This run uses the IHP SG13G2 PDK with a modified .lib file. The gates' delay, capacitance and power values were changed, so the results differ from those of the original IHP SG13G2. The other PDK files (.lef, .gds, wire RC) are unchanged.

$ cat src/rtl/flush_cache_pkg.sv
// Shared types and helpers for the tile cache write-back engine.
// Lane-select and bus constants live here so fill and flush agree.
package flush_cache_pkg;

  typedef enum logic [2:0] {
    S_IDLE,
    S_FETCH,
    S_LOAD,
    S_WRITE,
    S_DONE
  } state_t;

  localparam logic [3:0] WB_SEL_NONE = 4'h0;
  localparam logic [3:0] WB_SEL_ALL  = 4'hf;

  function automatic logic [3:0] lane_sel(input logic [1:0] b);
    return 4'b0001 << b;
  endfunction

endpackage

$ cat src/rtl/flush_addr_gen.sv
// Tile walk counters and external byte-address generation for
// the flush engine; latches tile geometry on start.
module flush_addr_gen #(
  parameter int IM_WIDTH = 640,
  parameter int AW       = 5,
  parameter int AH       = 5
) (
  input  logic          clk,
  input  logic          i_rst,
  input  logic          i_start,
  input  logic          i_adv,
  input  logic [9:0]    i_pixel_c,
  input  logic [9:0]    i_pixel_l,
  input  logic [AW:0]   i_cache_w,
  input  logic [AH:0]   i_cache_h,
  input  logic [31:0]   i_im_addr,
  output logic [AW-1:0] o_col,
  output logic [AH-1:0] o_line,
  output logic [31:0]   o_byte_addr,
  output logic          o_last_in_line,
  output logic          o_last_pixel,
  output logic          o_same_word
);

  localparam logic [AW:0] W_MAX = {1'b1, {AW{1'b0}}};
  localparam logic [AH:0] H_MAX = {1'b1, {AH{1'b0}}};

  logic [9:0]    r_pc;
  logic [9:0]    r_pl;
  logic [AW:0]   r_w;
  logic [AH:0]   r_h;
  logic [31:0]   r_base;
  logic [AW-1:0] r_col;
  logic [AH-1:0] r_line;
  logic [31:0]   w_row;
  logic          w_last_col;
  logic          w_last_line;

  always_ff @(posedge clk) begin
    if (i_rst) begin
      r_pc   <= '0;
      r_pl   <= '0;
      r_w    <= '0;
      r_h    <= '0;
      r_base <= '0;
      r_col  <= '0;
      r_line <= '0;
    end else if (i_start) begin
      r_pc   <= i_pixel_c;
      r_pl   <= i_pixel_l;
      r_w    <= (i_cache_w > W_MAX) ? W_MAX : i_cache_w;
      r_h    <= (i_cache_h > H_MAX) ? H_MAX : i_cache_h;
      r_base <= i_im_addr;
      r_col  <= '0;
      r_line <= '0;
    end else if (i_adv) begin
      if (w_last_col) begin
        r_col  <= '0;
        r_line <= r_line + 1'b1;
      end else begin
        r_col <= r_col + 1'b1;
      end
    end
  end

  assign w_row       = 32'(r_pl) + 32'(r_line);
  assign o_byte_addr = r_base + w_row * 32'(IM_WIDTH)
                     + 32'(r_pc) + 32'(r_col);

  assign w_last_col  = ({1'b0, r_col} == r_w - (AW+1)'(1));
  assign w_last_line = ({1'b0, r_line} == r_h - (AH+1)'(1));

  assign o_col          = r_col;
  assign o_line         = r_line;
  assign o_last_in_line = w_last_col;
  assign o_last_pixel   = w_last_col && w_last_line;
  // Next pixel is byte_addr+1 only while staying on this tile line.
  assign o_same_word    = !w_last_col && (o_byte_addr[1:0] != 2'b11);

endmodule

$ cat src/rtl/flush_cache.sv
// Tile cache write-back engine: Wishbone byte-lane writer.
// FLUSH_CACHE_PACK_EN packs neighbouring pixels into one word write.
module flush_cache
  import flush_cache_pkg::*;
#(
  parameter int IM_WIDTH    = 640,
  parameter int IM_HEIGHT   = 480,
  parameter int ADDR_SIZE_W = 5,
  parameter int ADDR_SIZE_H = 5,
  parameter int DATA_SIZE   = 8
) (
  input  logic                           clk,
  input  logic                           RST,
  input  logic [9:0]                     pixel_c_I,
  input  logic [9:0]                     pixel_l_I,
  input  logic [ADDR_SIZE_W:0]           cache_w_I,
  input  logic [ADDR_SIZE_H:0]           cache_h_I,
  input  logic [31:0]                    im_addr_I,
  input  logic                           go,
  output logic                           flush_done,
  output logic                           busy,
  output logic [ADDR_SIZE_W+ADDR_SIZE_H-1:0] addr,
  input  logic [DATA_SIZE-1:0]           pixel_in,
  output logic [31:0]                    p_wb_DAT_O,
  input  logic                           p_wb_ACK_I,
  output logic                           p_wb_STB_O,
  output logic                           p_wb_CYC_O,
  output logic                           p_wb_WE_O,
  output logic                           p_wb_LOCK_O,
  output logic [3:0]                     p_wb_SEL_O,
  output logic [31:0]                    p_wb_ADR_O
);

`ifdef FLUSH_CACHE_PACK_EN
  localparam bit PACK_EN = 1'b1;
`else
  localparam bit PACK_EN = 1'b0;
`endif

  state_t r_state;
  state_t w_next;

  logic                   r_stb;
  logic [3:0]             r_sel;
  logic [31:0]            r_dat;
  logic [31:0]            r_adr;
  logic [ADDR_SIZE_W-1:0] w_col;
  logic [ADDR_SIZE_H-1:0] w_line;
  logic [31:0]            w_byte;
  logic                   w_last_in_line;
  logic                   w_last_pixel;
  logic                   w_same_word;
  logic                   w_start;
  logic                   w_zero;
  logic                   w_ack;
  logic                   w_pack_adv;

  assign w_start    = (r_state == S_IDLE) && go;
  assign w_zero     = (cache_w_I == '0) || (cache_h_I == '0);
  assign w_ack      = (r_state == S_WRITE) && p_wb_ACK_I;
  assign w_pack_adv = PACK_EN && (r_state == S_LOAD) && w_same_word;

  flush_addr_gen #(
    .IM_WIDTH (IM_WIDTH),
    .AW       (ADDR_SIZE_W),
    .AH       (ADDR_SIZE_H)
  ) u_agen (
    .clk            (clk),
    .i_rst          (RST),
    .i_start        (w_start),
    .i_adv          (w_ack || w_pack_adv),
    .i_pixel_c      (pixel_c_I),
    .i_pixel_l      (pixel_l_I),
    .i_cache_w      (cache_w_I),
    .i_cache_h      (cache_h_I),
    .i_im_addr      (im_addr_I),
    .o_col          (w_col),
    .o_line         (w_line),
    .o_byte_addr    (w_byte),
    .o_last_in_line (w_last_in_line),
    .o_last_pixel   (w_last_pixel),
    .o_same_word    (w_same_word)
  );

  always_ff @(posedge clk) begin
    if (RST) r_state <= S_IDLE;
    else     r_state <= w_next;
  end

  always_comb begin
    w_next = r_state;
    unique case (r_state)
      S_IDLE:  if (go) w_next = w_zero ? S_DONE : S_FETCH;
      S_FETCH: w_next = S_LOAD;
      S_LOAD:  w_next = w_pack_adv ? S_FETCH : S_WRITE;
      S_WRITE: begin
        if (p_wb_ACK_I) w_next = w_last_pixel ? S_DONE : S_FETCH;
      end
      S_DONE:  w_next = S_IDLE;
      default: w_next = S_IDLE;
    endcase
  end

  always_ff @(posedge clk) begin
    if (RST) begin
      r_stb <= 1'b0;
      r_sel <= WB_SEL_NONE;
      r_dat <= '0;
      r_adr <= '0;
    end else begin
      if (w_start) begin
        r_sel <= WB_SEL_NONE;
        r_dat <= '0;
      end
      if (r_state == S_LOAD) begin
        r_sel <= r_sel | lane_sel(w_byte[1:0]);
        r_dat[{w_byte[1:0], 3'b000} +: 8] <= pixel_in;
        if (w_next == S_WRITE) begin
          r_stb <= 1'b1;
          r_adr <= {w_byte[31:2], 2'b00};
        end
      end
      if (w_ack) begin
        r_stb <= 1'b0;
        r_sel <= WB_SEL_NONE;
        r_dat <= '0;
      end
    end
  end

  always_ff @(posedge clk) begin
    if (!RST && w_start && !w_zero)
      assert (32'(pixel_l_I) + 32'(cache_h_I) <= 32'(IM_HEIGHT));
  end

  assign flush_done  = (r_state == S_DONE);
  assign busy        = (r_state != S_IDLE);
  assign addr        = {w_line, w_col};
  assign p_wb_STB_O  = r_stb;
  assign p_wb_CYC_O  = r_stb;
  assign p_wb_WE_O   = r_stb;
  assign p_wb_LOCK_O = 1'b0;
  assign p_wb_SEL_O  = r_sel;
  assign p_wb_DAT_O  = r_dat;
  assign p_wb_ADR_O  = r_adr;

endmodule

$ cat config.mk
export PLATFORM = ihp-sg13g2
export DESIGN_NAME = flush_cache
export DESIGN_NICKNAME = d
export VERILOG_FILES = /design/src/rtl/flush_cache_pkg.sv /design/src/rtl/flush_addr_gen.sv /design/src/rtl/flush_cache.sv
export SDC_FILE = /design/constraint.sdc
export NUM_CORES = 1
export LEC_CHECK = 0
export BUFFER_PORTS_ARGS = -buffer_cell sg13g2_buf_2
export CELL_PAD_IN_SITES_DETAIL_PLACEMENT = 1
export CELL_PAD_IN_SITES_GLOBAL_PLACEMENT = 1
export CORE_UTILIZATION = 46
export DETAILED_ROUTE_END_ITERATION = 7
export LIB_FILES = /design/modified/sg13g2_stdcell_typ_1p20V_25C.lib
export PLACE_DENSITY = 0.92
export REMOVE_ABC_BUFFERS = 1
export SYNTH_ARGS = -nofsm -noshare
export SYNTH_HDL_FRONTEND = slang
export SYNTH_SLANG_ARGS = --single-unit
$ cat constraint.sdc
create_clock -name clk -period 3.4 [get_ports clk]
set_clock_uncertainty 0.05 [all_clocks]
set_input_delay 1.02 -clock clk [delete_from_list [all_inputs] [get_ports clk]]
set_output_delay 1.02 -clock clk [all_outputs]
set_load 0.02 [all_outputs]
$ cat ihp-sg13g2_excerpts/config.mk
# Some lines of ihp-sg13g2/config.mk
# The design's config.mk overrides what is set with ?=.
export DONT_USE_CELLS += \
sg13g2_lgcp_1 \
sg13g2_sighold \
sg13g2_slgcp_1 \
sg13g2_dfrbp_2
export IO_PLACER_V ?= Metal2
export IO_PLACER_H ?= Metal3
export CORE_MARGIN ?= 17.5
export PLACE_DENSITY ?= 0.65
export MIN_ROUTING_LAYER    ?= Metal2
export MAX_ROUTING_LAYER    ?= Metal5
$ cat ihp-sg13g2_excerpts/tech.lef
# Some lines of ihp-sg13g2/lef/sg13g2_tech.lef
LAYER Metal2
  TYPE ROUTING ;
  DIRECTION VERTICAL ;
  PITCH 0.48 ;
  WIDTH 0.20 ;
END Metal2
LAYER Metal3
  TYPE ROUTING ;
  DIRECTION HORIZONTAL ;
  PITCH 0.42 ;
  WIDTH 0.20 ;
END Metal3
LAYER Metal4
  TYPE ROUTING ;
  DIRECTION VERTICAL ;
  PITCH 0.48 ;
  WIDTH 0.20 ;
END Metal4
LAYER Metal5
  TYPE ROUTING ;
  DIRECTION HORIZONTAL ;
  PITCH 0.42 ;
  WIDTH 0.20 ;
END Metal5
# Some lines of ihp-sg13g2/lef/sg13g2_stdcell.lef
SITE CoreSite
  CLASS CORE ;
  SIZE 0.48 BY 3.78 ;
END CoreSite
$ cat ihp-sg13g2_excerpts/setRC.tcl
# Some lines of ihp-sg13g2/setRC.tcl
# kohm/um and pF/um, for estimates until the routed wires are extracted.
set_layer_rc -layer Metal2 -resistance 2.53519E-03 -capacitance 1.69121E-04
set_layer_rc -layer Metal3 -resistance 1.54329E-03 -capacitance 1.82832E-04
set_layer_rc -layer Metal4 -resistance 6.31424E-04 -capacitance 1.66454E-04
set_layer_rc -layer Metal5 -resistance 6.84051E-04 -capacitance 8.57431E-05
set_wire_rc -signal -resistance 2.07259E-03 -capacitance 1.73072E-04
set_wire_rc -clock -resistance 2.48603E-03 -capacitance 1.44812E-04
$ cat ihp-sg13g2_excerpts/modified/cells.lib
/* modified .lib: these are not the original PDK's values */
/* Excerpt of the modified library that the flow read. It holds, for a selection of cell families,
   the type with the most instances after synthesis (run 1). Some cells of the worst setup path
   after layout (run 1) are included. Delay tables are given for some arcs of that path, cut to the
   rows and columns near its slews and loads. Of an arc's conditions, only those that set its delay
   on the path are kept. Further tables are examples, with their first few index points only.
   Everything else is left out. */
/* /design/modified/sg13g2_stdcell_typ_1p20V_25C.lib (modified) */
library (sg13g2_stdcell_typ_1p20V_25C) {
  delay_model : table_lookup;
  capacitive_load_unit (1,pf);
  leakage_power_unit : "1pW";
  time_unit : "1ns";
  voltage_unit : "1V";
  nom_voltage : 1.2;
  power_lut_template (POWER_7x7ds1) {
    variable_1 : input_transition_time;
    variable_2 : total_output_net_capacitance;
  }
  lu_table_template (TIMING_DELAY_7x7ds1) {
    variable_1 : input_net_transition;
    variable_2 : total_output_net_capacitance;
  }
  power_lut_template (passive_POWER_7x1ds1) {
    variable_1 : input_transition_time;
  }
  cell (sg13g2_a21o_2) {
    area : 14.5152;
    pin (X) {
      direction : "output";
      function : "((A1*A2)+B1)";
      timing () {
        related_pin : "A2";
        timing_sense : positive_unate;
        timing_type : combinational;
        when : "!B1";
        cell_fall (TIMING_DELAY_7x7ds1) {
          index_1 ("0.0186, 0.0966");
          index_2 ("0.001, 0.0468");
          values ( \
            "0.116888, 0.188874", \
            "0.146703, 0.218743" \
          );
        }
      }
    }
    pin (A1) {
      direction : "input";
      capacitance : 0.00226101;
      rise_capacitance : 0.00223442;
      fall_capacitance : 0.00228761;
    }
    pin (A2) {
      direction : "input";
      capacitance : 0.00225606;
      rise_capacitance : 0.00227717;
      fall_capacitance : 0.00223494;
    }
    pin (B1) {
      direction : "input";
      capacitance : 0.00214385;
      rise_capacitance : 0.00218031;
      fall_capacitance : 0.0021074;
    }
  }
  cell (sg13g2_a21oi_1) {
    area : 9.072;
    cell_leakage_power : 214.072;
    pin (Y) {
      direction : "output";
      function : "!((A1*A2)+B1)";
      internal_power () {
        related_pin : "B1";
        rise_power (POWER_7x7ds1) {
          index_1 ("0.0186, 0.0966");
          index_2 ("0.001, 0.0234, 0.039");
          values ( \
            "0.00149925, 0.00179838, 0.00177079", \
            "0.00145951, 0.00163201, 0.00166412" \
          );
        }
      }
    }
    pin (A1) {
      direction : "input";
      capacitance : 0.00235086;
      rise_capacitance : 0.00232902;
      fall_capacitance : 0.0023727;
    }
    pin (A2) {
      direction : "input";
      capacitance : 0.0023786;
      rise_capacitance : 0.00241474;
      fall_capacitance : 0.00234246;
    }
    pin (B1) {
      direction : "input";
      capacitance : 0.00224507;
      rise_capacitance : 0.00230006;
      fall_capacitance : 0.00219008;
    }
  }
  cell (sg13g2_and2_1) {
    area : 9.072;
    cell_leakage_power : 271.092;
    pin (X) {
      direction : "output";
      function : "(A*B)";
      timing () {
        related_pin : "A";
        timing_sense : positive_unate;
        timing_type : combinational;
        cell_rise (TIMING_DELAY_7x7ds1) {
          index_1 ("0.0186, 0.0966");
          index_2 ("0.001, 0.0234");
          values ( \
            "0.0716013, 0.145889", \
            "0.106366, 0.181705" \
          );
        }
      }
    }
    pin (A) {
      direction : "input";
      capacitance : 0.0019832;
      rise_capacitance : 0.00198461;
      fall_capacitance : 0.00198178;
    }
    pin (B) {
      direction : "input";
      capacitance : 0.00197817;
      rise_capacitance : 0.00201981;
      fall_capacitance : 0.00193654;
    }
  }
  cell (sg13g2_buf_1) {
    area : 7.2576;
    cell_leakage_power : 198.571;
    pin (X) {
      direction : "output";
      function : "A";
      timing () {
        related_pin : "A";
        timing_sense : positive_unate;
        timing_type : combinational;
        cell_rise (TIMING_DELAY_7x7ds1) {
          index_1 ("0.0966, 0.174, 0.3294, 0.6408");
          index_2 ("0.001, 0.0234, 0.039");
          values ( \
            "0.090442, 0.162659, 0.210234", \
            "0.113129, 0.186149, 0.233634", \
            "0.14487, 0.220947, 0.268343", \
            "0.187541, 0.271419, 0.318408" \
          );
        }
      }
    }
    pin (A) {
      direction : "input";
      capacitance : 0.00203705;
      rise_capacitance : 0.00206346;
      fall_capacitance : 0.00201065;
    }
  }
  cell (sg13g2_dfrbpq_1) {
    area : 48.9888;
    cell_leakage_power : 724.933;
    pin (Q) {
      direction : "output";
      function : "IQ";
    }
    pin (CLK) {
      direction : "input";
      capacitance : 0.00299125;
      rise_capacitance : 0.0032069;
      fall_capacitance : 0.00273967;
      internal_power () {
        rise_power (passive_POWER_7x1ds1) {
          index_1 ("0.0186, 0.0966");
          values ( \
            "0.0082851, 0.00799537" \
          );
        }
      }
    }
    pin (D) {
      direction : "input";
      capacitance : 0.00153319;
      rise_capacitance : 0.00152229;
      fall_capacitance : 0.0015441;
    }
    pin (RESET_B) {
      direction : "input";
      capacitance : 0.00549359;
      rise_capacitance : 0.00550432;
      fall_capacitance : 0.00548465;
    }
    ff (IQ,IQN) {
      clear : "RESET_B'";
      clocked_on : "CLK";
      next_state : "D";
    }
  }
  cell (sg13g2_dfrbpq_2) {
    area : 50.8032;
    pin (Q) {
      direction : "output";
      function : "IQ";
      timing () {
        related_pin : "CLK";
        timing_sense : non_unate;
        timing_type : rising_edge;
        cell_fall (TIMING_DELAY_7x7ds1) {
          index_1 ("0.0186, 0.0966, 0.174");
          index_2 ("0.001, 0.0468");
          values ( \
            "0.140109, 0.192502", \
            "0.171673, 0.224006", \
            "0.192938, 0.245267" \
          );
        }
      }
    }
    pin (CLK) {
      direction : "input";
      capacitance : 0.00300138;
      rise_capacitance : 0.0032174;
      fall_capacitance : 0.00274937;
    }
    pin (D) {
      direction : "input";
      capacitance : 0.00153714;
      rise_capacitance : 0.0015264;
      fall_capacitance : 0.0015479;
    }
    pin (RESET_B) {
      direction : "input";
      capacitance : 0.00554118;
      rise_capacitance : 0.00555237;
      fall_capacitance : 0.00553186;
    }
    ff (IQ,IQN) {
      clear : "RESET_B'";
      clocked_on : "CLK";
      next_state : "D";
    }
  }
  cell (sg13g2_inv_1) {
    area : 5.4432;
    cell_leakage_power : 74.9738;
    pin (Y) {
      direction : "output";
      function : "!(A)";
      timing () {
        related_pin : "A";
        timing_sense : negative_unate;
        timing_type : combinational;
        cell_rise (TIMING_DELAY_7x7ds1) {
          index_1 ("0.0186, 0.0966, 0.174");
          index_2 ("0.001, 0.0234, 0.039");
          values ( \
            "0.0170687, 0.0704644, 0.106354", \
            "0.0330617, 0.105725, 0.143044", \
            "0.0410512, 0.133655, 0.175327" \
          );
        }
      }
    }
    pin (A) {
      direction : "input";
      capacitance : 0.00306817;
      rise_capacitance : 0.00312354;
      fall_capacitance : 0.00301281;
    }
  }
  cell (sg13g2_mux2_1) {
    area : 18.144;
    cell_leakage_power : 270.973;
    pin (X) {
      direction : "output";
      function : "(!S*A0)+(S*A1)";
      timing () {
        related_pin : "S";
        timing_sense : negative_unate;
        timing_type : combinational;
        when : "(A0 * !A1)";
        cell_fall (TIMING_DELAY_7x7ds1) {
          index_1 ("0.0186, 0.0966");
          index_2 ("0.001, 0.0234");
          values ( \
            "0.117816, 0.173981", \
            "0.146193, 0.202297" \
          );
        }
      }
    }
    pin (A0) {
      direction : "input";
      capacitance : 0.00314202;
      rise_capacitance : 0.00319;
      fall_capacitance : 0.00309403;
    }
    pin (A1) {
      direction : "input";
      capacitance : 0.00325961;
      rise_capacitance : 0.0033074;
      fall_capacitance : 0.00321182;
    }
    pin (S) {
      direction : "input";
      capacitance : 0.00570685;
      rise_capacitance : 0.00575915;
      fall_capacitance : 0.00565455;
    }
  }
  cell (sg13g2_nand2_1) {
    area : 7.2576;
    cell_leakage_power : 137.305;
    pin (Y) {
      direction : "output";
      function : "!(A*B)";
      internal_power () {
        related_pin : "B";
        rise_power (POWER_7x7ds1) {
          index_1 ("0.0186, 0.0966");
          index_2 ("0.001, 0.0234, 0.039");
          values ( \
            "0.00118925, 0.0012792, 0.00126416", \
            "0.00109625, 0.00119621, 0.00119938" \
          );
        }
      }
    }
    pin (A) {
      direction : "input";
      capacitance : 0.00277049;
      rise_capacitance : 0.00281053;
      fall_capacitance : 0.00273045;
    }
    pin (B) {
      direction : "input";
      capacitance : 0.002859;
      rise_capacitance : 0.00297219;
      fall_capacitance : 0.00274579;
    }
  }
  cell (sg13g2_nand3_1) {
    area : 9.072;
    pin (Y) {
      direction : "output";
      function : "!(A*B*C)";
      timing () {
        related_pin : "C";
        timing_sense : negative_unate;
        timing_type : combinational;
        cell_fall (TIMING_DELAY_7x7ds1) {
          index_1 ("0.0966, 0.174, 0.3294");
          index_2 ("0.001, 0.0234");
          values ( \
            "0.107761, 0.290892", \
            "0.129856, 0.325238", \
            "0.160224, 0.384058" \
          );
        }
      }
    }
    pin (A) {
      direction : "input";
      capacitance : 0.00276458;
      rise_capacitance : 0.00279911;
      fall_capacitance : 0.00273005;
    }
    pin (B) {
      direction : "input";
      capacitance : 0.00288911;
      rise_capacitance : 0.00299031;
      fall_capacitance : 0.00278791;
    }
    pin (C) {
      direction : "input";
      capacitance : 0.00286;
      rise_capacitance : 0.00297624;
      fall_capacitance : 0.00274377;
    }
  }
  cell (sg13g2_nor2_1) {
    area : 7.2576;
    cell_leakage_power : 101.167;
    pin (Y) {
      direction : "output";
      function : "!(A+B)";
    }
    pin (A) {
      direction : "input";
      capacitance : 0.00231092;
      rise_capacitance : 0.00228926;
      fall_capacitance : 0.00233258;
    }
    pin (B) {
      direction : "input";
      capacitance : 0.00221849;
      rise_capacitance : 0.00227451;
      fall_capacitance : 0.00216246;
    }
  }
  cell (sg13g2_nor2_2) {
    area : 10.8864;
    pin (Y) {
      direction : "output";
      function : "!(A+B)";
      timing () {
        related_pin : "A";
        timing_sense : negative_unate;
        timing_type : combinational;
        cell_rise (TIMING_DELAY_7x7ds1) {
          index_1 ("0.0186, 0.0966, 0.174");
          index_2 ("0.001, 0.0234, 0.039");
          values ( \
            "0.0516069, 0.139126, 0.198544", \
            "0.0821738, 0.179336, 0.239797", \
            "0.0977134, 0.210556, 0.274543" \
          );
        }
      }
    }
    pin (A) {
      direction : "input";
      capacitance : 0.00441052;
      rise_capacitance : 0.00437578;
      fall_capacitance : 0.00444527;
    }
    pin (B) {
      direction : "input";
      capacitance : 0.00425928;
      rise_capacitance : 0.00437085;
      fall_capacitance : 0.00414771;
    }
  }
  cell (sg13g2_o21ai_1) {
    area : 9.072;
    cell_leakage_power : 297.604;
    pin (Y) {
      direction : "output";
      function : "!((A1+A2)*B1)";
      timing () {
        related_pin : "A2";
        timing_sense : negative_unate;
        timing_type : combinational;
        cell_fall (TIMING_DELAY_7x7ds1) {
          index_1 ("0.0966, 0.174");
          index_2 ("0.001, 0.0234, 0.039");
          values ( \
            "0.0506781, 0.13668, 0.189343", \
            "0.0609698, 0.160098, 0.215257" \
          );
        }
      }
    }
    pin (A1) {
      direction : "input";
      capacitance : 0.00262981;
      rise_capacitance : 0.00270206;
      fall_capacitance : 0.00255756;
    }
    pin (A2) {
      direction : "input";
      capacitance : 0.00260567;
      rise_capacitance : 0.00275148;
      fall_capacitance : 0.00245985;
    }
    pin (B1) {
      direction : "input";
      capacitance : 0.00250351;
      rise_capacitance : 0.0025737;
      fall_capacitance : 0.00243332;
    }
  }
  cell (sg13g2_or2_1) {
    area : 9.072;
    cell_leakage_power : 140.172;
    pin (X) {
      direction : "output";
      function : "(A+B)";
      timing () {
        related_pin : "A";
        timing_sense : positive_unate;
        timing_type : combinational;
        cell_rise (TIMING_DELAY_7x7ds1) {
          index_1 ("0.0186, 0.0966");
          index_2 ("0.001, 0.0234");
          values ( \
            "0.0445297, 0.0966494", \
            "0.073889, 0.126422" \
          );
        }
      }
    }
    pin (A) {
      direction : "input";
      capacitance : 0.00259219;
      rise_capacitance : 0.00258227;
      fall_capacitance : 0.0026021;
    }
    pin (B) {
      direction : "input";
      capacitance : 0.00241198;
      rise_capacitance : 0.00246641;
      fall_capacitance : 0.00235753;
    }
  }
  cell (sg13g2_tiehi) {
    area : 7.2576;
    cell_leakage_power : 120.197;
    pin (L_HI) {
      direction : "output";
      function : "1";
    }
  }
  cell (sg13g2_xnor2_1) {
    area : 14.5152;
    cell_leakage_power : 282.412;
    pin (Y) {
      direction : "output";
      function : "!(A^B)";
      timing () {
        related_pin : "A";
        timing_sense : non_unate;
        timing_type : combinational;
        cell_rise (TIMING_DELAY_7x7ds1) {
          index_1 ("0.0186, 0.0966, 0.174");
          index_2 ("0.001, 0.0234, 0.039");
          values ( \
            "0.0429729, 0.147268, 0.218314", \
            "0.0647309, 0.172681, 0.244014", \
            "0.0782473, 0.19463, 0.26658" \
          );
        }
      }
    }
    pin (A) {
      direction : "input";
      capacitance : 0.00517205;
      rise_capacitance : 0.00520258;
      fall_capacitance : 0.00514151;
    }
    pin (B) {
      direction : "input";
      capacitance : 0.00468125;
      rise_capacitance : 0.00470084;
      fall_capacitance : 0.00466165;
    }
  }
}
Results with the modified .lib:
Use of the excerpt's cells after synthesis (run 1)
{"lib_cell": "nand2_1", "n": 240, "total_area_um2": 1741.8}
{"lib_cell": "a21oi_1", "n": 178, "total_area_um2": 1614.8}
{"lib_cell": "dfrbpq_1", "n": 144, "total_area_um2": 7054.4}
{"lib_cell": "nor2_1", "n": 132, "total_area_um2": 958.0}
{"lib_cell": "buf_1", "n": 109, "total_area_um2": 791.1}
{"lib_cell": "xnor2_1", "n": 82, "total_area_um2": 1190.2}
{"lib_cell": "o21ai_1", "n": 78, "total_area_um2": 707.6}
{"lib_cell": "nand3_1", "n": 76, "total_area_um2": 689.5}
{"lib_cell": "and2_1", "n": 43, "total_area_um2": 390.1}
{"lib_cell": "inv_1", "n": 35, "total_area_um2": 190.5}
{"lib_cell": "mux2_1", "n": 23, "total_area_um2": 417.3}
{"lib_cell": "or2_1", "n": 15, "total_area_um2": 136.1}
{"lib_cell": "nor2_2", "n": 4, "total_area_um2": 43.5}
{"lib_cell": "tiehi", "n": 1, "total_area_um2": 7.3}
{"lib_cell": "types not in the excerpt (24)", "n": 325, "total_area_um2": 3903.5}
{"lib_cell": "all cells", "n": 1485, "total_area_um2": 19835.7}

Worst setup path after layout (run 1), arc by arc
With extracted wires. A load is pins plus wire; the timer also models wire resistance, so a delay can differ from the table's value at that load.
{"block": "layout_path_start", "path_kind": "flip-flop to flip-flop", "launch_clk_at_ns": 0.3902}
{"lib_cell": "dfrbpq_2", "pins": "CLK -> Q", "edges": "rise -> fall", "input_wire_delay_ns": 0.0000, "input_slew_ns": 0.0298, "load_cap_pF": 0.0416, "arc_delay_ns": 0.1907, "t_out_ns": 0.5810}
{"lib_cell": "nor2_2", "pins": "A -> Y", "edges": "fall -> rise", "input_wire_delay_ns": 0.0006, "input_slew_ns": 0.0641, "load_cap_pF": 0.0267, "arc_delay_ns": 0.1752, "t_out_ns": 0.7567}
{"lib_cell": "nor2_1", "pins": "B -> Y", "edges": "rise -> fall", "input_wire_delay_ns": 0.0003, "input_slew_ns": 0.1662, "load_cap_pF": 0.0119, "arc_delay_ns": 0.1319, "t_out_ns": 0.8889}
{"lib_cell": "a221oi_1", "pins": "A1 -> Y", "edges": "fall -> rise", "input_wire_delay_ns": 0.0002, "input_slew_ns": 0.0940, "load_cap_pF": 0.0075, "arc_delay_ns": 0.1798, "t_out_ns": 1.0689}
{"lib_cell": "buf_2", "pins": "A -> X", "edges": "rise -> rise", "input_wire_delay_ns": 0.0001, "input_slew_ns": 0.1484, "load_cap_pF": 0.0189, "arc_delay_ns": 0.1502, "t_out_ns": 1.2191}
{"lib_cell": "xnor2_1", "pins": "A -> Y", "edges": "rise -> rise", "input_wire_delay_ns": 0.0004, "input_slew_ns": 0.0571, "load_cap_pF": 0.0346, "arc_delay_ns": 0.2105, "t_out_ns": 1.4300}
{"lib_cell": "buf_1", "pins": "A -> X", "edges": "rise -> rise", "input_wire_delay_ns": 0.0003, "input_slew_ns": 0.2420, "load_cap_pF": 0.0125, "arc_delay_ns": 0.1652, "t_out_ns": 1.5955}
{"lib_cell": "nand2_1", "pins": "B -> Y", "edges": "rise -> fall", "input_wire_delay_ns": 0.0001, "input_slew_ns": 0.0698, "load_cap_pF": 0.0112, "arc_delay_ns": 0.1261, "t_out_ns": 1.7217}
{"lib_cell": "nand4_1", "pins": "A -> Y", "edges": "fall -> rise", "input_wire_delay_ns": 0.0001, "input_slew_ns": 0.1015, "load_cap_pF": 0.0119, "arc_delay_ns": 0.1215, "t_out_ns": 1.8433}
{"lib_cell": "buf_1", "pins": "A -> X", "edges": "rise -> rise", "input_wire_delay_ns": 0.0001, "input_slew_ns": 0.1185, "load_cap_pF": 0.0064, "arc_delay_ns": 0.1142, "t_out_ns": 1.9576}
{"lib_cell": "nand2_2", "pins": "B -> Y", "edges": "rise -> fall", "input_wire_delay_ns": 0.0001, "input_slew_ns": 0.0416, "load_cap_pF": 0.0245, "arc_delay_ns": 0.1216, "t_out_ns": 2.0792}
{"lib_cell": "a221oi_1", "pins": "A1 -> Y", "edges": "fall -> rise", "input_wire_delay_ns": 0.0002, "input_slew_ns": 0.1525, "load_cap_pF": 0.0049, "arc_delay_ns": 0.1720, "t_out_ns": 2.2514}
{"lib_cell": "o21ai_1", "pins": "A2 -> Y", "edges": "rise -> fall", "input_wire_delay_ns": 0.0001, "input_slew_ns": 0.1212, "load_cap_pF": 0.0040, "arc_delay_ns": 0.0661, "t_out_ns": 2.3176}
{"lib_cell": "a221oi_1", "pins": "A1 -> Y", "edges": "fall -> rise", "input_wire_delay_ns": 0.0000, "input_slew_ns": 0.0455, "load_cap_pF": 0.0146, "arc_delay_ns": 0.2217, "t_out_ns": 2.5393}
{"lib_cell": "buf_1", "pins": "A -> X", "edges": "rise -> rise", "input_wire_delay_ns": 0.0002, "input_slew_ns": 0.2234, "load_cap_pF": 0.0097, "arc_delay_ns": 0.1518, "t_out_ns": 2.6913}
{"lib_cell": "xnor2_1", "pins": "A -> Y", "edges": "rise -> rise", "input_wire_delay_ns": 0.0002, "input_slew_ns": 0.0582, "load_cap_pF": 0.0159, "arc_delay_ns": 0.1244, "t_out_ns": 2.8159}
{"lib_cell": "nand3_1", "pins": "C -> Y", "edges": "rise -> fall", "input_wire_delay_ns": 0.0002, "input_slew_ns": 0.1414, "load_cap_pF": 0.0029, "arc_delay_ns": 0.1370, "t_out_ns": 2.9532}
{"lib_cell": "a21o_2", "pins": "A2 -> X", "edges": "fall -> fall", "input_wire_delay_ns": 0.0000, "input_slew_ns": 0.0926, "load_cap_pF": 0.0293, "arc_delay_ns": 0.1892, "t_out_ns": 3.1423}
{"lib_cell": "buf_2", "pins": "A -> X", "edges": "fall -> fall", "input_wire_delay_ns": 0.0008, "input_slew_ns": 0.0653, "load_cap_pF": 0.0271, "arc_delay_ns": 0.1288, "t_out_ns": 3.2719}
{"lib_cell": "a21oi_2", "pins": "A1 -> Y", "edges": "fall -> rise", "input_wire_delay_ns": 0.0003, "input_slew_ns": 0.0589, "load_cap_pF": 0.0090, "arc_delay_ns": 0.0741, "t_out_ns": 3.3463}
{"lib_cell": "mux2_1", "pins": "S -> X", "edges": "rise -> fall", "input_wire_delay_ns": 0.0002, "input_slew_ns": 0.0716, "load_cap_pF": 0.0069, "arc_delay_ns": 0.1518, "t_out_ns": 3.4983}
{"lib_cell": "nor2_1", "pins": "A -> Y", "edges": "fall -> rise", "input_wire_delay_ns": 0.0001, "input_slew_ns": 0.0386, "load_cap_pF": 0.0040, "arc_delay_ns": 0.0864, "t_out_ns": 3.5848}
{"block": "layout_path_end", "arrival_time_ns": 3.5848, "required_time_ns": 3.6391, "path_slack_ns": 0.0543}

Results with the modified .lib:
==> summary by stage, run 1 <==
Outcome
The flow ran to the end, but the final reports show violations. The final reports fail on fanout limit.

Placed design
The area of placed instances is 21980 sq um. Routability-driven placement finished with a final weighted congestion of 0.5180. The number of placed cells counting well taps is 1777.

Before CTS, the worst setup slack after placement is -0.1356 ns. The HPWL reported at the end of detailed placement is 39710 um. The number of I/O port buffers is 156.

Floorplanning
The chip height is 242.7 um. The tapcell count is 0. The floorplan core area is 42330 sq um.

For this configuration, the core starts out at a cell density of 46.87%. The die covers 58880 sq um. In this run the horizontal extent of the chip is 242.7 um. The number of top-level pins is 160. The number of rows in the core area is 54.

Power
The leakage component of the power is 2.011 uW. Per report_power, the sequential group accounts for 47.1% of the total. Across the VDD grid, the largest voltage drop is 3.185 mV. The cell internal power dissipation is 2799 uW. Summing internal, switching and leakage power gives 3975 uW.

In this run the power density over the cells is 165.0 nW/um^2. The share of total power dissipated in combinational logic is 15.6%. The analysis attributes to net switching a power of 1174 uW. The relative contribution of the clock network to total power is 37.3%. The net switching fraction of the power is 29.54%.

Final layout
Summing all non-filler instances in the final layout gives an area of 24090 sq um. Measured on the finished design, the core utilization comes to 56.92%. The diode insertion count for antenna repair is 0.

The finished layout holds 1891 standard cells, fillers aside. The net count of the finished layout is 1953. Compared with the post-synthesis result, the final layout area differs by 21.45%.

In the final layout, the share of cells above drive strength 1 is 14.33%.

Logic synthesis
Dividing the synthesized area by the synthesized cell count gives 13.36 sq um. The synthesis-stage register bit count is 144. The cell count after synthesis is 1485. The distinct cell type count of the synthesized netlist is 38. After synthesis, flip-flops and latches occupy 35.56% of the total area.

The summed instance area of the synthesized netlist is 19840 sq um. For this run, the number of Yosys warnings is 1.

Worst setup path
STA puts the critical path data required time at 3.64 ns. By startpoint and endpoint, the worst setup path is classified as reg -> reg. In this run the worst path has a maximum fanout of 8. STA classifies the critical path startpoint as a flip-flop.

The arrival time at the worst endpoint is 3.58 ns. The worst setup path is captured at a flip-flop.

Clock network
The buffer cell driving the clock tree root is buf_8. TritonCTS built the clock tree. The H-tree generated during clock tree synthesis spans 5 levels.

No sink is reached through more buffers than the 3 on the longest clock path. After clock tree synthesis, the flow added hold-fix buffers numbering 0. For the worst-skew pair, the clock arrives at the later sink with an insertion delay of 0.40 ns. The clock slew at the register clock pins of the worst setup and hold paths is 0.04 ns. The clock sink total is 144. The total CTS buffers is 49.

Drt
After detailed routing, the number of remaining DRC violations is 0. The Metal4 wire length is 3362 um. Dividing the detail-routed wire length by the instance count gives 29.35 um. In this run, the number of DRC markers left after iteration 0 of detailed routing was 948. The number of iterations in the first detailed-routing pass is 5. The routed via count divided by cell count is 6.402. The count of nets left with antenna violations once routing finished came out at 0. The vias after detailed routing is 12110.

The total routed wirelength is 55510 um. The detailed router put a total of 30790 um of wire on Metal2. Wire segments on Metal3 add up to 21300 um in the final route.

Job
The number of maximum-capacitance constraint violations is 0.

Global route
The maximum number of pins on one net before global-route repair is 17. The total overflow reported by the global router is 0. The first global-routing pass estimated 83470 um of wire. Global routing used 11.97% of the available tracks across all layers. The via count of the first global-routing pass was 11840. The number of antenna violations at the first check in global routing was 0.

STA
The max-slew headroom at the worst pin is 81.50%. The number of setup violations in the final report is 0. The worst path uses 98.40% of the clock period. The post-route minimum period is 3.346 ns. The max-slew violation count is 0. The max-fanout violation count is 1. The final count of hold timing violations is 0. At the pin with the least slew margin, the transition time is 0.4638 ns. For this run, the top clock speed supported by timing is 0.2989 GHz.

The worst path setup slack after routing is 0.05429 ns.

Min path
The worst min-delay path class is reg -> reg.
## cell families after synthesis
kind of cell	after synthesis	synth area share (%)
and+or+nand+nor	702	30.46
AOI/OAI and AO/OA	333	16.70
buffers and inverters	177	7.492
DFF	144	35.56
xor gates and xnor gates	104	7.610
muxes	23	2.104
other	2	0.07318
## state kept, by name, indices dropped and copies added (netlist names), 3 cells and up
register	flops
p_wb_ADR_O	30
p_wb_DAT_O	32
p_wb_SEL_O	4
r_state	3
u_agen.o_col	5
u_agen.o_line	5
u_agen.r_base	32
u_agen.r_h	6
u_agen.r_pc	10
u_agen.r_pl	10
u_agen.r_w	6
## synth_stat cells, drive strengths merged
| cell | count | area (sq um) |
|---|---|---|
| and2 | 43 | 390.1 |
| inv | 35 | 190.5 |
| a21o | 10 | 127.0 |
| or2 | 15 | 136.1 |
| xnor2 | 82 | 1190 |
| nand4 | 21 | 228.6 |
| mux2 | 23 | 417.3 |
| nor2 | 136 | 1002 |
| nand2 | 242 | 1764 |
| nand3 | 76 | 689.5 |
| and4 | 6 | 87.09 |
| nor3 | 41 | 393.7 |
| xor2 | 22 | 319.3 |
| a221oi | 29 | 420.9 |
| nor4 | 21 | 261.3 |
| nor2b | 27 | 244.9 |
| tiehi | 1 | 7.258 |
| nand3b | 18 | 228.6 |
| nand2b | 27 | 244.9 |
| a22oi | 30 | 325.5 |
| and3 | 14 | 177.8 |
| buf | 142 | 1295 |
| a21oi | 186 | 1731 |
| o21ai | 78 | 707.6 |
| or4 | 2 | 29.03 |
| dfrbpq | 144 | 7054 |
| tielo | 1 | 7.258 |
| or3 | 13 | 165.1 |
## final timing paths
| check | start | endpoint | slack (ns) | depth (start not counted) |
|---|---|---|---|---|
| max | u_agen.r_pl[2] | p_wb_ADR_O[27] | 0.05 | 21 |
| min | r_state[2] | r_state[1] | 0.20 | 1 |
| max reg2reg | u_agen.r_pl[2] | p_wb_ADR_O[27] | 0.05 | 21 |
| min reg2reg | r_state[2] | r_state[1] | 0.20 | 1 |
## layout by cell type (no fill, tap or decap), types with 36 or more instances in the layout
cell type and instances:
buf_2 174, nand2_1 237, dfrbpq_1 141, nand3_1 76, tiehi 144, o21ai_1 78, xnor2_1 82, and2_1 42
a21oi_1 176, inv_1 51, nor3_1 36, nor2_1 128, buf_1 161
## worst max-delay path, stage by stage, from the launching register on
cell,delay (ns)
dfrbpq_2,0.19
nor2_2,0.18
nor2_1,0.13
a221oi_1,0.18
buf_2,0.15
xnor2_1,0.21
buf_1,0.17
nand2_1,0.13
nand4_1,0.12
buf_1,0.11
nand2_2,0.12
a221oi_1,0.17
o21ai_1,0.07
a221oi_1,0.22
buf_1,0.15
xnor2_1,0.12
nand3_1,0.14
a21o_2,0.19
buf_2,0.13
a21oi_2,0.07
mux2_1,0.15
nor2_1,0.09
## routing by layer
layer | GRT usage (%) | part of all wire [%] | up-vias
Metal1 | - | - | 5831
Metal2 | 32.78 | 55 | 5736
Metal3 | 16.50 | 38 | 534
Metal4 | 0.3037 | 6.1 | 6
Metal5 | 0 | 0.10 | -
## stage by stage
step / hold slack (ns) / setup TNS, ns
6_report: 0.1989 / 0
5_1_grt: 0.2330 / -1.470
4_1_cts: 0.2005 / 0
3_5_place_dp: 0.2015 / -1.095
3_3_place_gp: 0.1837 / 0
2_1_floorplan: 0.1789 / -0.4598
## power groups by stage
stage | Combinational [uW] | Clock, uW | Sequential, uW
final | 618 | 1480 | 1870
after global routing | 692 | 1580 | 1880
after CTS | 594 | 1490 | 1870
after detailed placement | 572 | 0 | 1880
after global placement | 544 | 0 | 1880
after floorplan | 331 | 0 | 1900
## area by class of cell
cell class | count | area (sq um)
multi-input cells | 1162 | 11380
clock buffers | 49 | 1504
repair buffers | 338 | 2800
flip-flops and latches | 144 | 7060
clock inverters | 16 | 87.09
fillers | 3124 | 18230
inverters | 35 | 190.5
tie cells | 147 | 1067
## timing repair
action                                  4_1_cts  5_1_grt
setup buffers                                13       36
gates resized for setup                       4       35
endpoints found under the setup margin       13       15
pin swaps                                     8       25
Note: power is estimated with default switching activity, not from simulation.
==> inputs of run 2 (changes only) <==
- BUFFER_PORTS_ARGS: -buffer_cell sg13g2_buf_2 -> unset
- CORE_ASPECT_RATIO: unset -> 1.2
- CORE_UTILIZATION: 46 -> 50
- DONT_BUFFER_PORTS: unset -> 1
Results with the modified .lib:
==> run 2 against run 1 <==
- critical path depth unchanged
- first-iteration DRC count is 0.63% higher
- via count fell by 5.5%
- final area shrank 5.3%
- cell count shrank 7.7%
- the flow finishes with violations (fanout limit, setup timing)
==> summary by stage, run 2 (synthesized netlist as in run 1, its figures left out) <==
Placed design
The setup slack after placement was -0.1299 ns (+0.005694 ns). The area of placed instances is 20470 sq um (-6.8%). The HPWL reported at the end of detailed placement is 37030 um (-6.7%). The number of I/O port buffers is 0 (-100%).

The placer congestion estimate is 0.5180 (unchanged).

Worst setup path
The minimum setup slack among reg-to-reg paths is -0.006 ns (-0.06 ns). The kind of launch point of the worst setup path is a flip-flop. The arrival time at the worst endpoint came to 3.65 ns (+0.07 ns). The element type at the critical path end is a flip-flop. The worst-path maximum fanout was 6 (-2). In this run the critical register-to-register path is captured at p_wb_ADR_O[26]. The required time of the critical path is 3.64 ns (about the same). The start point of the critical path is u_agen.o_line[2]. The startpoint identified for the worst register-to-register timing path is u_agen.o_line[2]. The kind of critical path is reg -> reg. The number of cells on the worst reg-to-reg path came to 21 (unchanged).

Drt
The detailed-route DRC error count is 0 (unchanged). The number of iterations in the first detailed-routing pass came to 5 (unchanged). The vias after detailed routing is 11440 (-5.5%). The average wire length per cell after detail routing came to 30.28 um (+3.2%). The final antenna-violating net count was 0 (unchanged). The detailed router's first-iteration violation count is 954 (+0.63%).

The wire length on Metal2 is 29900 um (-2.9%). The total length of routed Metal3 wires is 19490 um (-8.5%). The total routed wirelength is 52850 um (-4.8%). The Metal4 wire length came to 3441 um (+2.3%). The routed via count divided by cell count is 6.557 (+2.4%).

STA
The top achievable clock speed was 0.2936 GHz (-1.8%). The transition time at the pin with the least slew margin came to 0.7428 ns (+0.2791 ns). The max-slew headroom at the worst pin is 70.37% (-11 points). The number of setup violations in the final report is 1 (+1). The max-fanout violation count is 1 (unchanged). The post-route minimum period is 3.406 ns (+0.06025 ns). Setup repair after global routing could not meet its margin everywhere. The final count of hold timing violations is 0 (unchanged). The part of the cycle the worst path needs is 100.2% (+1.8 points). The max-slew violation count is 0 (unchanged).

The worst path setup slack after routing is -0.005961 ns (-0.06025 ns).

Floorplanning
The die footprint is 54900 sq um (-6.8%). The overall die width came to 216.8 um (-11%). The chip height is 253.2 um (+4.3%). The number of top-level pins is 160 (unchanged). The starting utilization of the core area came to 50.74% (+3.9 points). The number of rows in the core area is 57 (+5.6%). The floorplan core area was 39090 sq um (-7.6%). The tapcell count is 0 (unchanged).

Power
The cell internal power dissipation is 2779 uW (-0.70%). The combinational share of power came to 13.7% (-1.9 points). The sequential group share of total power was 48.4% (+1.3 points). The largest vdd supply drop is 6.958 mV (+120%).

The net switching fraction of the power is 29.17% (-0.37 points). The power density over the cells is 172.1 nW/um^2 (+4.3%). The net switching component of the power came to 1145 uW (-2.5%). The relative contribution of the clock network to total power is 37.9% (+0.6 points). The leakage component of the power was 1.787 uW (-11%).

Clock network
The total CTS buffers came to 49 (unchanged). The clock tree from TritonCTS is built. The number of buffers on the longest clock path is 3 (unchanged).

The buffer cell driving the clock tree root is buf_8. The clock slew at the register clock pins of the worst setup and hold paths came to 0.03 ns (about the same). The clock sink total is 144 (unchanged).

The hold-fix buffer count after cts is 0 (unchanged). The CTS H-tree depth is 5 (unchanged). The clock latency at the later pin of the worst-skew pair is 0.40 ns (about the same).

Global route
The total overflow reported by the global router is 0 (unchanged). The via count of the first global-routing pass is 10890 (-8.0%). The wire length of the first global-routing pass was 77460 um (-7.2%). The maximum number of pins on one net before global-route repair came to 94 (+77). The total routing usage reported by global routing came to 11.86% (-0.10 points). The number of antenna violations at the first check in global routing is 0 (unchanged).

Final layout
The synthesis-to-layout area growth is 14.99%. Leaving out fill and tap cells, the most frequent cell in the layout is nand2_1. The net count of the finished layout is 1807 (-7.5%). The diode insertion count for antenna repair is 0 (unchanged). The area of all placed cells without fillers is 22810 sq um (-5.3%). The layout cell share with drive strength beyond 1 is 7.335% (-7.0 points).

The library cells used most frequently in the layout, excluding fill and tap cells, are nand2_1 (237), a21oi_1 (177), buf_1 (163), tiehi (144), dfrbpq_1 (139). The filler cell count in the final layout is 2817 (-9.8%).

Min path
The startpoint identified for the worst hold timing path is r_state[2]. The cell depth of the worst hold path came to 1 (unchanged). The tightest min-delay check is of the reg -> reg type. The worst hold path terminates at r_state[1].

Job
The number of maximum-capacitance constraint violations is 0 (unchanged).

Outcome
The checks that failed: fanout limit, setup timing. The run finished, with violations left.
-- run 2: timing repair --
item / 4_1_cts / 5_1_grt
gates resized for setup: 5 / 52
pin swaps: 7 / 39
setup buffers: 13 / 59
setup endpoints to repair: 12 / 14
-- run 2: critical path, cell delays in order (launching register included) --
cell and delay, ns:
dfrbpq_1 0.19, nor2_2 0.17, nor2_1 0.11, a221oi_1 0.29, buf_2 0.17, o21ai_1 0.11
nand4_1 0.14, nand4_1 0.21, buf_1 0.14, a221oi_1 0.23, buf_2 0.15, buf_1 0.08
nand3b_1 0.09, and3_2 0.17, nand4_1 0.19, a21oi_1 0.12, o21ai_1 0.09, a21o_2 0.18
buf_4 0.11, a21oi_2 0.09, mux2_1 0.16, nor2_2 0.07
-- run 2: area by class of cell --
class / instances / area (sq um) / area share, %
timing repair buffer: 192 / 1517 / 6.650
sequential: 144 / 7063 / 30.97
clock buffer: 49 / 1504 / 6.594
clock inverter: 16 / 87.09 / 0.3818
multi-input combinational: 1162 / 11380 / 49.90
inverter: 35 / 190.5 / 0.8352
tie: 147 / 1067 / 4.677
-- run 2: power groups by stage --
| stage | clock (uW) | sequential (uW) | combinational, uW |
|---|---|---|---|
| final | 1490 | 1900 | 538 |
| after global routing | 1580 | 1910 | 609 |
| after CTS | 1500 | 1900 | 503 |
| after detailed placement | 0 | 1910 | 486 |
| after global placement | 0 | 1910 | 461 |
| after floorplan | 0 | 1900 | 331 |
-- run 2: per-stage QoR --
step	hold WS, ns	cells	TNS [ns]	total power [uW]	util [%]
floorplan	0.1789	1488	-0.4598	2227	-
global placement	0.1843	1609	0	2372	52.37
detailed placement	0.2032	1609	-0.7370	2401	52.37
CTS	0.2065	1687	0	3906	56.77
global route	0.2232	1745	-2.843	4103	58.35
finish	0.2086	1745	-0.005961	3926	58.35
-- run 2: worst max-delay path by stage --
stage	endpoint	slack, ns	depth (start not counted)
2_1_floorplan	p_wb_ADR_O[31]	-0.07	16
3_3_place_gp	p_wb_ADR_O[27]	0.06	20
3_5_place_dp	p_wb_ADR_O[26]	-0.13	19
4_1_cts	p_wb_ADR_O[26]	0.007	19
5_1_grt	p_wb_ADR_O[26]	-0.25	21
6_report	p_wb_ADR_O[26]	-0.006	21
-- run 2: per-layer routing --
layer	up-vias	GRT usage [%]	part of all wire, %
Metal5	-	0	0.030
Metal1	5538	-	-
Metal2	5420	33.32	57
Metal3	476	15.63	37
Metal4	8	0.5899	6.5
